## src/rtl/da_pkg.sv

```systemverilog
// Shared constants and types for the distributed-arithmetic FIR output path.
package da_pkg;

  localparam int WORD_WIDTH      = 16;
  localparam int DA_RESULT_DEPTH = 8;

  typedef logic signed [WORD_WIDTH-1:0] da_sample_t;

endpackage : da_pkg

```

## src/rtl/da_result_mem.sv

```systemverilog
// DEPTH x WORD_WIDTH register array: one write port, one registered read port
// with write-through so a word written to the address being read appears next cycle.
module da_result_mem #(
  parameter int WORD_WIDTH = da_pkg::WORD_WIDTH,
  parameter int DEPTH      = da_pkg::DA_RESULT_DEPTH,
  parameter int AW         = $clog2(DEPTH)
) (
  input  logic                  clk,
  input  logic                  rst,
  input  logic                  we,
  input  logic [AW-1:0]         waddr,
  input  logic [WORD_WIDTH-1:0] wdata,
  input  logic                  re,
  input  logic [AW-1:0]         raddr,
  output logic [WORD_WIDTH-1:0] rdata
);

  logic [WORD_WIDTH-1:0] mem_q [DEPTH];
  logic [WORD_WIDTH-1:0] rdata_q;

  // NOTE: storage has no reset; only entries behind the write pointer are ever read.
  always_ff @(posedge clk) begin
    if (we) begin
      mem_q[waddr] <= wdata;
    end
  end

  always_ff @(posedge clk or negedge rst) begin
    if (!rst) begin
      rdata_q <= '0;
    end else if (re) begin
      rdata_q <= (we && (waddr == raddr)) ? wdata : mem_q[raddr];
    end
  end

  assign rdata = rdata_q;

endmodule : da_result_mem

```

## src/rtl/da_result_fifo.sv

```systemverilog
// Show-ahead capture FIFO behind the DA FIR: one push per rising edge of in_ts,
// valid/ready output, sticky overflow. DA_RESULT_DROPCNT_EN adds a saturating drop_cnt.
module da_result_fifo #(
  parameter int WORD_WIDTH = da_pkg::WORD_WIDTH,
  parameter int DEPTH      = da_pkg::DA_RESULT_DEPTH
) (
  input  logic                       clk,
  input  logic                       rst,
  input  logic                       flush,
  input  logic                       in_ts,
  input  logic [WORD_WIDTH-1:0]      in_y,
  output logic                       m_valid,
  input  logic                       m_ready,
  output logic [WORD_WIDTH-1:0]      m_data,
  output logic [$clog2(DEPTH):0]     level,
  output logic                       overflow
`ifdef DA_RESULT_DROPCNT_EN
  ,
  output logic [7:0]                 drop_cnt
`endif
);

  localparam int AW = $clog2(DEPTH);
  localparam int LW = AW + 1;
  localparam logic [LW-1:0] FULL_LEVEL = LW'(DEPTH);

  logic          ts_q;
  logic [AW-1:0] wr_ptr_q, wr_ptr_d;
  logic [AW-1:0] rd_ptr_q, rd_ptr_d;
  logic [LW-1:0] level_q, level_d;
  logic          overflow_q, overflow_d;
  logic          push_req, push, pop, drop, full, rd_en;

  assign m_valid  = (level_q != '0);
  assign full     = (level_q == FULL_LEVEL);
  assign push_req = in_ts & ~ts_q & ~flush;
  assign pop      = m_valid & m_ready & ~flush;
  assign push     = push_req & (~full | pop);
  assign drop     = push_req & full & ~pop;

  // NOTE: every always_comb output starts from its hold value so no latch is inferred.
  always_comb begin
    wr_ptr_d   = wr_ptr_q;
    rd_ptr_d   = rd_ptr_q;
    level_d    = level_q;
    overflow_d = overflow_q;
    if (flush) begin
      wr_ptr_d   = '0;
      rd_ptr_d   = '0;
      level_d    = '0;
      overflow_d = 1'b0;
    end else begin
      if (push) wr_ptr_d = wr_ptr_q + AW'(1);
      if (pop)  rd_ptr_d = rd_ptr_q + AW'(1);
      case ({push, pop})
        2'b10:   level_d = level_q + LW'(1);
        2'b01:   level_d = level_q - LW'(1);
        default: level_d = level_q;
      endcase
      if (drop) overflow_d = 1'b1;
    end
  end

  // Read register tracks the next head; it holds while the FIFO is going empty.
  assign rd_en = (level_d != '0);

  // NOTE: sequential state uses non-blocking assignments only.
  always_ff @(posedge clk or negedge rst) begin
    if (!rst) begin
      ts_q       <= 1'b0;
      wr_ptr_q   <= '0;
      rd_ptr_q   <= '0;
      level_q    <= '0;
      overflow_q <= 1'b0;
    end else begin
      ts_q       <= in_ts;
      wr_ptr_q   <= wr_ptr_d;
      rd_ptr_q   <= rd_ptr_d;
      level_q    <= level_d;
      overflow_q <= overflow_d;
    end
  end

  assign level    = level_q;
  assign overflow = overflow_q;

`ifdef DA_RESULT_DROPCNT_EN
  logic [7:0] drop_cnt_q, drop_cnt_d;

  always_comb begin
    drop_cnt_d = drop_cnt_q;
    if (flush) begin
      drop_cnt_d = '0;
    end else if (drop && (drop_cnt_q != 8'hFF)) begin
      drop_cnt_d = drop_cnt_q + 8'd1;
    end
  end

  always_ff @(posedge clk or negedge rst) begin
    if (!rst) begin
      drop_cnt_q <= '0;
    end else begin
      drop_cnt_q <= drop_cnt_d;
    end
  end

  assign drop_cnt = drop_cnt_q;
`endif

  da_result_mem #(
    .WORD_WIDTH (WORD_WIDTH),
    .DEPTH      (DEPTH),
    .AW         (AW)
  ) u_mem (
    .clk   (clk),
    .rst   (rst),
    .we    (push),
    .waddr (wr_ptr_q),
    .wdata (in_y),
    .re    (rd_en),
    .raddr (rd_ptr_d),
    .rdata (m_data)
  );

endmodule : da_result_fifo

```

## config.mk

```make
export PLATFORM = asap7
export DESIGN_NAME = da_result_fifo
export DESIGN_NICKNAME = d
export VERILOG_FILES = /design/src/rtl/da_pkg.sv /design/src/rtl/da_result_mem.sv /design/src/rtl/da_result_fifo.sv
export SDC_FILE = /design/constraint.sdc
export NUM_CORES = 1
export LEC_CHECK = 0
export ABC_AREA = 1
export BUFFER_PORTS_ARGS = -buffer_cell BUFx2_ASAP7_75t_R
export CORE_ASPECT_RATIO = 0.7
export CORE_MARGIN = 1
export CORE_UTILIZATION = 25
export CORNER = TC
export DETAILED_ROUTE_END_ITERATION = 10
export PLACE_DENSITY = 0.41
export SLEW_MARGIN = 20
export SYNTH_ARGS = -nofsm -noshare
export SYNTH_HDL_FRONTEND = slang
export SYNTH_SLANG_ARGS = --single-unit
export TNS_END_PERCENT = 5
```

## constraint.sdc

```tcl
# times in ps, capacitances in fF
create_clock -name clk -period 390 [get_ports clk]
set_input_delay 19.5 -clock clk [delete_from_list [all_inputs] [get_ports clk]]
set_output_delay 19.5 -clock clk [all_outputs]
set_load 3 [all_outputs]
```

==> results, run 1 <==
- The run finished with clean final reports.
- In this run the core area contains between 60 and 70 standard-cell rows.
- For the final database, setup skew stands at 7.60 ps.
- The register area share after synthesis is 39.1%.
- The height of the chip is between 20 and 25 um.
- Across the run, the number of max-cap violations was 0.
- The port buffer count is 42.
- The area after detailed placement is 133 um2.
- The synthesized design devotes to its leading area cell type 30.4% of total area.
- The detail-routed via count per cell is 6.55.
- The detailed placement HPWL is between 2000 and 2500 um.
- 0 antenna diodes ended up in the layout.
- In this run the most used layer during global routing was M2.
- After detailed routing, the average wire length per cell comes to 2.38 um.
- The final worst-path cycle share is a little over nine tenths.
- Global routing used 20.0% of the available M2 tracks.
- For this block, the via count after detailed routing is 8620.
- In this run the worst path has a maximum fanout of 10.
- The signed area change from the synthesized netlist to the final layout is 18.0%.
- The number of hold violations in the final report was 0.
- At the placement stage, the worst setup path has a slack of 0.361 ps.
- The number of optimization iterations in the first detailed-route pass is 4.
- The normalized max-slew margin is 56.5%.
- The kind of cell adding the most delay to the critical path is buffers and inverters.
- The clock transition time at the flip-flop clock pins of the worst setup and hold paths is 14 ps.
- The horizontal die dimension is roughly 28 um.
- The core footprint is between 400 and 500 um2.
- For the pin with the worst max-slew slack, the measured transition is roughly 140 ps.
- The library cell used most frequently in the layout, excluding fill and tap cells, is AO21x1.
- After synthesis, the cell types taking the most area are DFFHQNx1, AO21x1, NAND2x1.
- The library cells used most frequently in the layout, excluding fill and tap cells, are AO21x1, INVx1, NAND2x1, DFFHQNx1, NOR2x1.
- In the final layout, the share of cells above drive strength 1 is a little under a fifth.
- The worst setup path is launched from a register.
- The die covers 585 um2.
- The global router's overall resource usage is between 6 and 7%.
- The worst-case setup margin in the final layout is 6.40 ps.
- The total negative setup slack is 0 ps.
- Counting every instance in the synthesized netlist gives 998.
- For this run, the number of Yosys warnings is 1.
- Of all cell types, the one taking the most synthesized area is DFFHQNx1.
- The final period demand of the worst path is 384 ps.
- The total leakage power is approximately 130 nW.
- Walking the worst path, the cells encountered are BUFx6f, AND2x2, AOI21x1, NAND2x1, BUFx3, NAND2x1, AOI21x1, XOR2x2, OR2x2, BUFx6f, AOI21x1, OAI21x1.
- The highest-delay cell along the critical path is DFFASRHQNx1.
- The total clock sinks is roughly 160.
- The power per cell area is ~11000 mW/mm2.
- Entering global routing, the biggest net connects 45 pins.
- The number of buffers inserted during clock tree synthesis is 17.
- The worst hold slack after final layout is about 2.7 ps.
- The TritonCTS clock tree is done.
- The setup check on the worst reg-to-reg path leaves a slack of 6 ps.
- The cell with the most instances on the worst path is AOI21x1.
- The net count of the finished layout is 1154.
- STA puts the critical path data required time at 447 ps.
- For this run, design rule violations remaining after detail routing come to 0.
- In the global route stage, M3 resource usage came out at 9.73%.
- The number of antenna-violating nets in the routed design is 0.
- The initial utilization of the core area, before any placement, comes to 25.3%.
- After routing the design area is 145 um2.
- STA classifies the critical path endpoint as a register.
- The via count of the first global-routing pass is 7398.
- The synthesized area per cell is between 0.1 and 0.15 um2.
- The H-tree was split into 4 levels.
- The final-report max-slew violation count is 0.
- Setup repair after global routing could not meet its margin everywhere.
- The arrival time of the worst setup path is between 400 and 500 ps.
- After synthesis the cells add up to 123 um2.
- The global-route track usage on M4 is 1.57%.
- Power comes to 1.55 mW.
- The maximum achievable frequency is 2.61 GHz.
- The total overflow left after global routing is 0.
- The count of routing violations after the opening detailed-route iteration is 187.
- The critical path contains buffers and inverters numbering 3 combined.
- The clock root buffer master is BUFx8.
- The global-route wire length before repair is 4610 um.
- The clock passes through at most 2 buffers.
- The final routed wirelength across all metal layers is 3130 um.
- Setup violations remaining at the end of the flow were counted as 0.
- The netlist uses 28 different library cells.
- In this run, synthesis produced a sequential element count of 156.
- The worst-case vdd ir drop is 3.93 mV.
- The largest single stage delay on the critical path is 72 ps.
- Routability-driven placement finished with a final weighted congestion of ~0.55.
- The startpoint-to-endpoint class of the critical path is register to register.
- The worst hold path belongs to the class input pin to register.
- For this design the top-level I/O count stands at 43.
- For the worst-skew pair, the clock arrives at the later sink with an insertion delay of 81 ps.
## worst paths after layout
kind                                    startpoint                  to  cells past startpoint
worst min register to register  u_mem.mem_q[3][15]  u_mem.mem_q[3][15]                      2
worst min-delay path                       in_y[9]   u_mem.mem_q[6][9]                      4
worst max register to register            level[1]      u_mem.rdata[4]                     12
min in group asynchronous                      rst            level[0]                      4
worst max-delay path                      level[1]      u_mem.rdata[4]                     12
max in group asynchronous                      rst      u_mem.rdata[5]                      4
## cell usage after synthesis, drive strengths merged
cell type,instances
AO21,161
INV,142
NAND2,133
DFFHQN,128
NOR2,128
AOI21,88
BUF,60
OAI21,54
DFFASRHQN,28
NOR3,19
NAND3,18
OA21,13
OR3,7
AND2,5
AND3,5
OR2,3
XOR2,2
AOI22,1
FA,1
OR4,1
TIEHI,1
## worst min-delay path: stages
cell    delay [ps]
BUFx2           15
BUFx2           19
BUFx2           21
AO21x1          21
## per-stage QoR
stage               instances  util (%)
finish                   1316      29.9
global route             1316      29.9
CTS                      1313      29.7
detailed placement       1228      27.4
global placement         1228      27.4
floorplan                1025         -
## flip-flops by register name, indices dropped and copies added, names as in the netlist
signal / cells
u_mem.rdata: 16
overflow: 1
u_mem.mem_q: 128
wr_ptr_q: 3
level: 4
rd_ptr_q: 3
ts_q: 1
## layer usage
metal	routed length [um]	part of all wire, %
M5	38	1.2
M7	0	0
M6	0	0
M4	133	4.3
M2	1770	57
M3	1180	38
## area by class of cell
cell class,instances,area [um2]
Inverter,142,6.34
Fill cell,2354,340
Tie cell,28,1.22
Clock inverter,7,0.569
Tap cell,171,4.99
Sequential cell,156,47.9
Clock buffer,25,6.93
Timing Repair Buffer,148,12.9
Multi-Input combinational cell,639,63.8
## kinds of logic after synthesis
family                   Yosys count  share of synthesized area, %
buffers and inverters            202                          9.02
other                              1                        0.0357
AND/OR/NAND/NOR                  319                          25.2
XOR/XNOR                           2                         0.262
AO/OA/AOI/OAI                    317                          26.2
adder cells (fa/ha/maj)            1                         0.166
flip-flops                       156                          39.1
## report_power, final
group	internal (mW)	switching, mW	total, mW
clock	0.381	0.218	0.600
sequential	0.557	0.0241	0.582
combinational	0.149	0.217	0.366
## what timing repair did
action | in CTS | in global routing
setup buffers | 0 | 3
cloned | 0 | 0
hold buffers | 53 | 0
pin swaps | 0 | 4
hold endpoints to repair | 79 | 0
setup endpoints to repair | 4 | 112
gates resized for setup | 1 | 8
(Power assumes the default switching activity.)
==> run 2: changes to the inputs <==
--- a/config.mk
+++ b/config.mk
@@ -7,11 +7,11 @@
 export LEC_CHECK = 0
 export ABC_AREA = 1
 export BUFFER_PORTS_ARGS = -buffer_cell BUFx2_ASAP7_75t_R
-export CORE_ASPECT_RATIO = 0.7
-export CORE_MARGIN = 1
+export CORE_MARGIN = 1.2
 export CORE_UTILIZATION = 25
 export CORNER = TC
 export DETAILED_ROUTE_END_ITERATION = 10
+export GPL_TIMING_DRIVEN = 0
 export PLACE_DENSITY = 0.41
 export SLEW_MARGIN = 20
 export SYNTH_ARGS = -nofsm -noshare
==> run 2 against run 1 <==
Net effect:
- worst hold slack better by 0.18 ps
- critical endpoint is now u_mem.rdata[7]
- setup slack better by 3.4 ps
- cell count increased by 1.8%
- maximum frequency rose by 0.89%
- sequential power hardly changed
- total power up 2.6%
- clock skew about the same
- critical path type unchanged
- flip-flop and latch count unchanged
- clock power is 6.0% higher
- critical path depth up 2
- core utilization up 0.89 points
- non-clock buffer count up 33
==> results, run 2 (synthesis results as in run 1) <==
- In this run the power density over the cells is 10700 mW/mm2.
- The worst min-delay path endpoint is u_mem.mem_q[0][5].
- The later pin in the worst-skew pair is clocked with a latency of between 80 and 90 ps.
- The count of buffers added on input and output ports is 41.
- Setup repair after global routing could not meet its margin everywhere.
- The finished layout holds 1340 standard cells, fillers aside.
- For this block, wires on M2 add up to around 1500 um.
- The floorplan step set the die width to 24.6 um.
- The largest register by flop count is u_mem.mem_q.
- The area of the die is 603 um2.
- The clock transition time at the flip-flop clock pins of the worst setup and hold paths is approximately 14 ps.
- Measured against its own limit, the worst slew margin works out to 59.7%.
- The pre-CTS setup slack is -120 ps.
- After the first detailed-routing iteration, the DRC count stood at approximately 150.
- Across the routed clock network, the largest skew measured is 7.63 ps.
- For this design, the slowest cell found on the critical path is DFFASRHQNx1.
- The H-tree generated during clock tree synthesis spans 4 levels.
- In the layout the commonest cells are AO21x1, INVx1, DFFHQNx1.
- The final layout net count is 1188.
- In this run, CTS created clock tree buffers numbering 17.
- The global-route wire length before repair is 4650 um.
- The terminus of the critical flop-to-flop path is u_mem.rdata[7].
- The repair_antennas step left the layout with diodes totalling 0.
- The critical path is of the register to register type.
- The sequential cell area is 47.9 um2.
- The flip-flop count of the largest register, all copies and words added is 128.
- After filler insertion, the fill cell instance count of the layout stands at between 2000 and 2500.
- The arrival time of the worst setup path is 450 ps.
- For this block, the via count after detailed routing is 8498.
- The minimum setup slack among reg-to-reg paths is 10 ps.
- The core footprint is between 400 and 500 um2.
- Across the run, the number of max-cap violations was 0.
- After detailed placement, the design holds a cell count of 1228.
- The total clock sinks is 156.
- The count of nets left with antenna violations once routing finished came out at 0.
- The startpoint identified for the worst register-to-register timing path is level[0].
- The post-route netlist has around 22% of its cells at a drive strength greater than 1.
- At the end of the flow the core is filled with cells to 30.7%.
- The highest metal layer with signal wires is M5.
- The nature of the critical path startpoint is a register.
- Entering global routing, the biggest net connects 29 pins.
- At the pin with the least slew margin, the transition time is 129 ps.
- The detail-routed via count per cell is 6.34.
- Setup slack on the critical path of the routed design comes to 9.79 ps.
- For this design the top-level I/O count stands at 43.
- The design draws 1.59 mW.
- The path category of the worst min-delay check is input pin to register.
- The total leakage power is 140 nW.
- Dividing the detail-routed wire length by the instance count gives between 2 and 2.5 um.
- In this run the vertical extent of the chip is 24.6 um.
- Traced cell by cell, the critical path runs through NAND2x2, OAI21x1, BUFx3, AOI21x1, BUFx3, NAND3x1, AOI21x1, OAI21x1, BUFx6f, OR2x2, BUFx6f, BUFx12f, AOI21x1, OAI21x1.
- The commonest non-fill, non-tap cell in the layout is AO21x1.
- The worst register-to-register path has a depth of 14.
- The final layout contains routed wiring with a total length of 3090 um.
- The number of failing setup endpoints in the final timing report is 0.
- The required time at the endpoint of the critical path is approximately 460 ps.
- At the end of routability-driven placement, the weighted congestion stood at 0.537.
- The number of instances on the worst hold path is 4.
- The site row count is 81.
- The area after detailed placement is 132 um2.
- Summing all multi-input logic gate instances after layout gives 64.1 um2.
- The signed area change from the synthesized netlist to the final layout is 21.1%.
- The clock passes through at most 2 buffers.
- The design area is 149 um2.
- The startpoint identified for the worst hold timing path is in_y[5].
- Summed over all nets, wire length on M4 after detailed routing comes to ~130 um.
- TritonCTS built the clock tree.
- The worst-case IR drop observed on VDD is a little under 7 mV.
- Detailed routing placed a total of 1400 um of wire on M3.
- The smallest clock period supported by the final layout is computed as 380 ps.
- The clock root buffer master is BUFx8.
- Once the floorplan was initialized, standard cells occupied between 20% and 30% of the core.
- For this run, design rule violations remaining after detail routing come to 0.
- For this run, the total global-route usage over all layers was measured as 6.27%.
- The final critical path takes up 97.5% of the cycle.
- The biggest fanout along the worst timing path is 10.
- For this run, the top clock speed supported by timing is between 2 and 3 GHz.
- STA classifies the critical path endpoint as a register.
- The number of optimization iterations in the first detailed-route pass is 4.
- The delay of the slowest cell on the worst path is 69 ps.
- The number of hold violations in the final report came to 0.
- For this run the aggregate overflow at the end of global routing stands at 0.
- After legalization and detailed placement, the total HPWL measured 2310 um.
- The run finished with clean final reports.
- The final-report max-slew violation count is 0.
- The via count of the first global-routing pass is 7828.
run 2: final cells by class:
class                           count  area share, %
Buffer                             60           4.47
Inverter                          142           4.30
Clock buffer                       26           5.13
Timing Repair inverter              1         0.0491
Clock inverter                      5          0.265
Multi-Input combinational cell    639           43.2
Tie cell                           28          0.825
Timing Repair Buffer              121           6.33
Tap cell                          162           3.18
Sequential cell                   156           32.3
run 2: power breakdown:
group          leakage [nW]  switching (mW)  internal, mW
logic                  94.7           0.214         0.155
clock network          12.4           0.215         0.421
registers              32.8          0.0245         0.558
run 2: through the flow:
stage,hold WS [ps],TNS (ps)
after floorplan,-1.66,-434
after global placement,28.2,-5784
after detailed placement,28.2,-5773
after CTS,0.766,0
after global routing,0.189,-109
final,2.87,0
run 2: timing repair:
action,CTS,global route
pin swaps,12,20
gates resized for setup,50,41
endpoints found under the hold margin,80,0
cloned,0,2
endpoints found under the setup margin,147,122
hold buffers,46,0
setup buffers,18,15
run 2: worst max-delay path by stage:
| stage | startpoint | end | slack (ps) | cells after the start |
|---|---|---|---|---|
| 6_report | level[0] | u_mem.rdata[7] | 10 | 14 |
| 5_1_grt | level[1] | u_mem.rdata[9] | -9 | 14 |
| 3_3_place_gp | level[1] | u_mem.rdata[2] | -120 | 12 |
| 3_5_place_dp | level[1] | u_mem.rdata[2] | -120 | 12 |
| 4_1_cts | level[0] | u_mem.rdata[8] | 0.7 | 13 |
| 2_1_floorplan | level[0] | u_mem.rdata[10] | -34 | 13 |
run 2: worst max-delay path: cells and delay by family, from the launching register on:
kind                   cells  cell delay [ps]
buffers and inverters      5              128
AOI/OAI and AO/OA          6              105
DFF                        1               69
and+or+nand+nor            3               61
run 2: per-layer routing:
| layer | global-route usage (%) | vias to the layer above |
|---|---|---|
| M2 | 16.3 | 4751 |
| M7 | 0 | - |
| M4 | 1.25 | 32 |
| M1 | - | 3476 |
| M5 | 1.46 | 0 |
| M6 | 0 | 0 |
| M3 | 11.6 | 239 |
==> run 3: changes to the inputs <==
--- a/config.mk
+++ b/config.mk
@@ -12,7 +12,9 @@
 export CORNER = TC
 export DETAILED_ROUTE_END_ITERATION = 10
 export GPL_TIMING_DRIVEN = 0
-export PLACE_DENSITY = 0.41
+export HOLD_SLACK_MARGIN = 2.0
+export PLACE_DENSITY = 0.55
+export SETUP_SLACK_MARGIN = 2.0
 export SLEW_MARGIN = 20
 export SYNTH_ARGS = -nofsm -noshare
 export SYNTH_HDL_FRONTEND = slang
==> run 3 against run 2 <==
Net effect:
- clock skew decreased by 0.12 ps
- cell count grew 0.30%
- non-clock buffer count up 4
- die area unchanged
==> results, run 3 (synthesis results as in run 1) <==
- The clock root buffer master is BUFx8.
- The largest register by flop count is u_mem.mem_q.
- At the end of the flow the core is filled with cells to 30.7%.
- The number of failing setup endpoints in the final timing report is 0.
- Measured in cells, the most critical reg-to-reg path has a length of 14.
- After detailed routing, the average wire length per cell comes to 2.10 um.
- The power per cell area is approximately 11000 mW/mm2.
- After layout, the minimum clock period comes to 384 ps.
- Across the routed clock network, the largest skew measured is 7.51 ps.
- The detail-routed via count per cell is 6.40.
- The global router's overall resource usage is 5.68%.
- Entering global routing, the biggest net connects 29 pins.
- The global-route wire length before repair is 4310 um.
- STA classifies the critical path startpoint as a register.
- The flip-flop count of the largest register, all copies and words added is 128.
- The startpoint identified for the worst register-to-register timing path is level[1].
- The commonest non-fill, non-tap cell in the layout is AO21x1.
- In this run the standard cell core region covers 483 um2.
- Compared with the post-synthesis result, the final layout area differs by 20.8%.
- The number of hold violations in the final report was 0.
- The initial utilization of the core area, before any placement, comes to 25.4%.
- The pre-CTS setup slack is -108 ps.
- The final routed wirelength across all metal layers is 2820 um.
- The number of buffers inserted during clock tree synthesis is 17.
- The first TritonRoute pass finished after 3 iterations.
- In this run the worst hold path is classified as input pin to async pin.
- Cells with a size suffix above 1 make up between 20% and 30% of the layout.
- In the routed design, unresolved DRC markers number 0.
- The worst setup path is captured at a register.
- The total leakage power is between 100 and 150 nW.
- The I/O pin count is 43.
- The placer's final routability congestion estimate is 0.563.
- TritonCTS built the clock tree.
- The count of routing violations after the opening detailed-route iteration is between 80 and 90.
- The site row count is roughly 80.
- The leftover overflow at the end of global routing is 0.
- The clock tree buffer depth is 2.
- The worst-case vdd ir drop is 4.92 mV.
- At the later pin of the worst-skew pair, clock insertion delay measures 81 ps.
- The final-report max-slew violation count is 0.
- The horizontal die dimension is 24.6 um.
- The final layout net count is 1191.
- The die is 24.6 um tall.
- The run finished with clean final reports.
- The maximum achievable frequency is 2.60 GHz.
- The number of fillers in the final layout is 2335.
- Of all nets on the critical path, the largest fanout is 10.
- After layout, the worst setup slack is 5.85 ps.
- The die covers ~600 um2.
- The total clock sinks is 156.
- Max-cap violations in this run came to 0.
- The repair_antennas step left the layout with diodes totalling 0.
- The total number of vias is about 8600.
- Buffers placed on the I/O ports in this run total 41.
- The minimum setup slack among reg-to-reg paths is 6 ps.
- The final worst-path cycle share is 98.5%.
- The H-tree level count is 4.
- The actual slew at the worst max-slew pin is 130 ps.
- In this run the remaining antenna-violating nets after routing total 0.
- The critical path is of the register to register type.
- After legalization and detailed placement, the total HPWL measured 2130 um.
- The via count of the first global-routing pass is between 7000 and 8000.
- The worst pin sits at a relative slew slack of 59.4%.
- At the worst endpoint, the required time is around 450 ps.
- The terminus of the critical flop-to-flop path is u_mem.rdata[9].
- Clock-pin slew was measured on the worst setup and hold paths at 13 ps.
- The arrival time of the worst setup path is 442 ps.
- Setup repair after global routing could not meet its margin everywhere.
- The top cell types in the final layout, fill and taps aside, are AO21x1, INVx1, DFFHQNx1.
run 3: worst max-delay path by stage:
stage | from | endpoint | slack [ps] | cells past startpoint
floorplan | level[0] | u_mem.rdata[10] | -34 | 13
global placement | level[1] | u_mem.rdata[1] | -109 | 12
detailed placement | level[1] | u_mem.rdata[1] | -108 | 12
CTS | level[2] | u_mem.mem_q[7][7] | 1 | 14
global route | level[0] | u_mem.rdata[4] | -6 | 13
finish | level[1] | u_mem.rdata[9] | 6 | 14
run 3: report_power, final:
group          switching, mW  internal, mW
clock                  0.236         0.375
combinational          0.213         0.156
sequential            0.0241         0.557
total                  0.473          1.09
run 3: cell type report:
cell class,count,area (um2),share of cell area [%]
repair buffers,125,9.77,6.59
clock buffers,22,6.56,4.43
tie cells,28,1.22,0.826
inverters,142,6.37,4.30
plain buffers,60,6.08,4.10
multi-input cells,639,64.0,43.2
clock inverters,10,1.52,1.02
well taps,162,4.72,3.19
flip-flops and latches,156,47.9,32.3
run 3: metal layers:
layer / up-vias / GRT usage, % / wire length, um
M4: 39 / 1.29 / 177
M7: - / 0 / 0
M6: 0 / 0 / 0
M2: 4798 / 14.8 / 1340
M5: 0 / 1.23 / 44
M1: 3483 / - / -
M3: 275 / 10.5 / 1260
run 3: worst max-delay path, stage by stage (launching register included):
cell and delay, ps:
DFFASRHQNx1 69, NAND2x2 23, OAI21x1 24, BUFx3 27
AOI21x1 24, NAND2x2 26, NAND2x1 19, AOI21x1 14
OAI21x1 11, BUFx6f 22, OR2x2 21, BUFx6f 22
BUFx12f 22, AOI21x1 15, OAI21x1 14
run 3: timing repair:
action                                  in CTS  in global routing
hold buffers                                47                  0
setup buffers                               17                 19
endpoints found under the setup margin     147                136
hold endpoints to repair                    80                  0
pin swaps                                   15                 21
cloned                                       0                  1
resized for setup                           46                 23
run 3: through the flow:
step	total power, mW	cell area (um2)	TNS, ps	hold WS, ps	instances
2_1_floorplan	0.870	124	-434	-1.66	1025
3_3_place_gp	0.941	132	-4922	28.1	1228
4_1_cts	1.56	146	0	3.73	1324
5_1_grt	1.60	148	-92.3	3.66	1344
3_5_place_dp	0.942	132	-5140	28.6	1228
6_report	1.56	148	0	4.75	1344
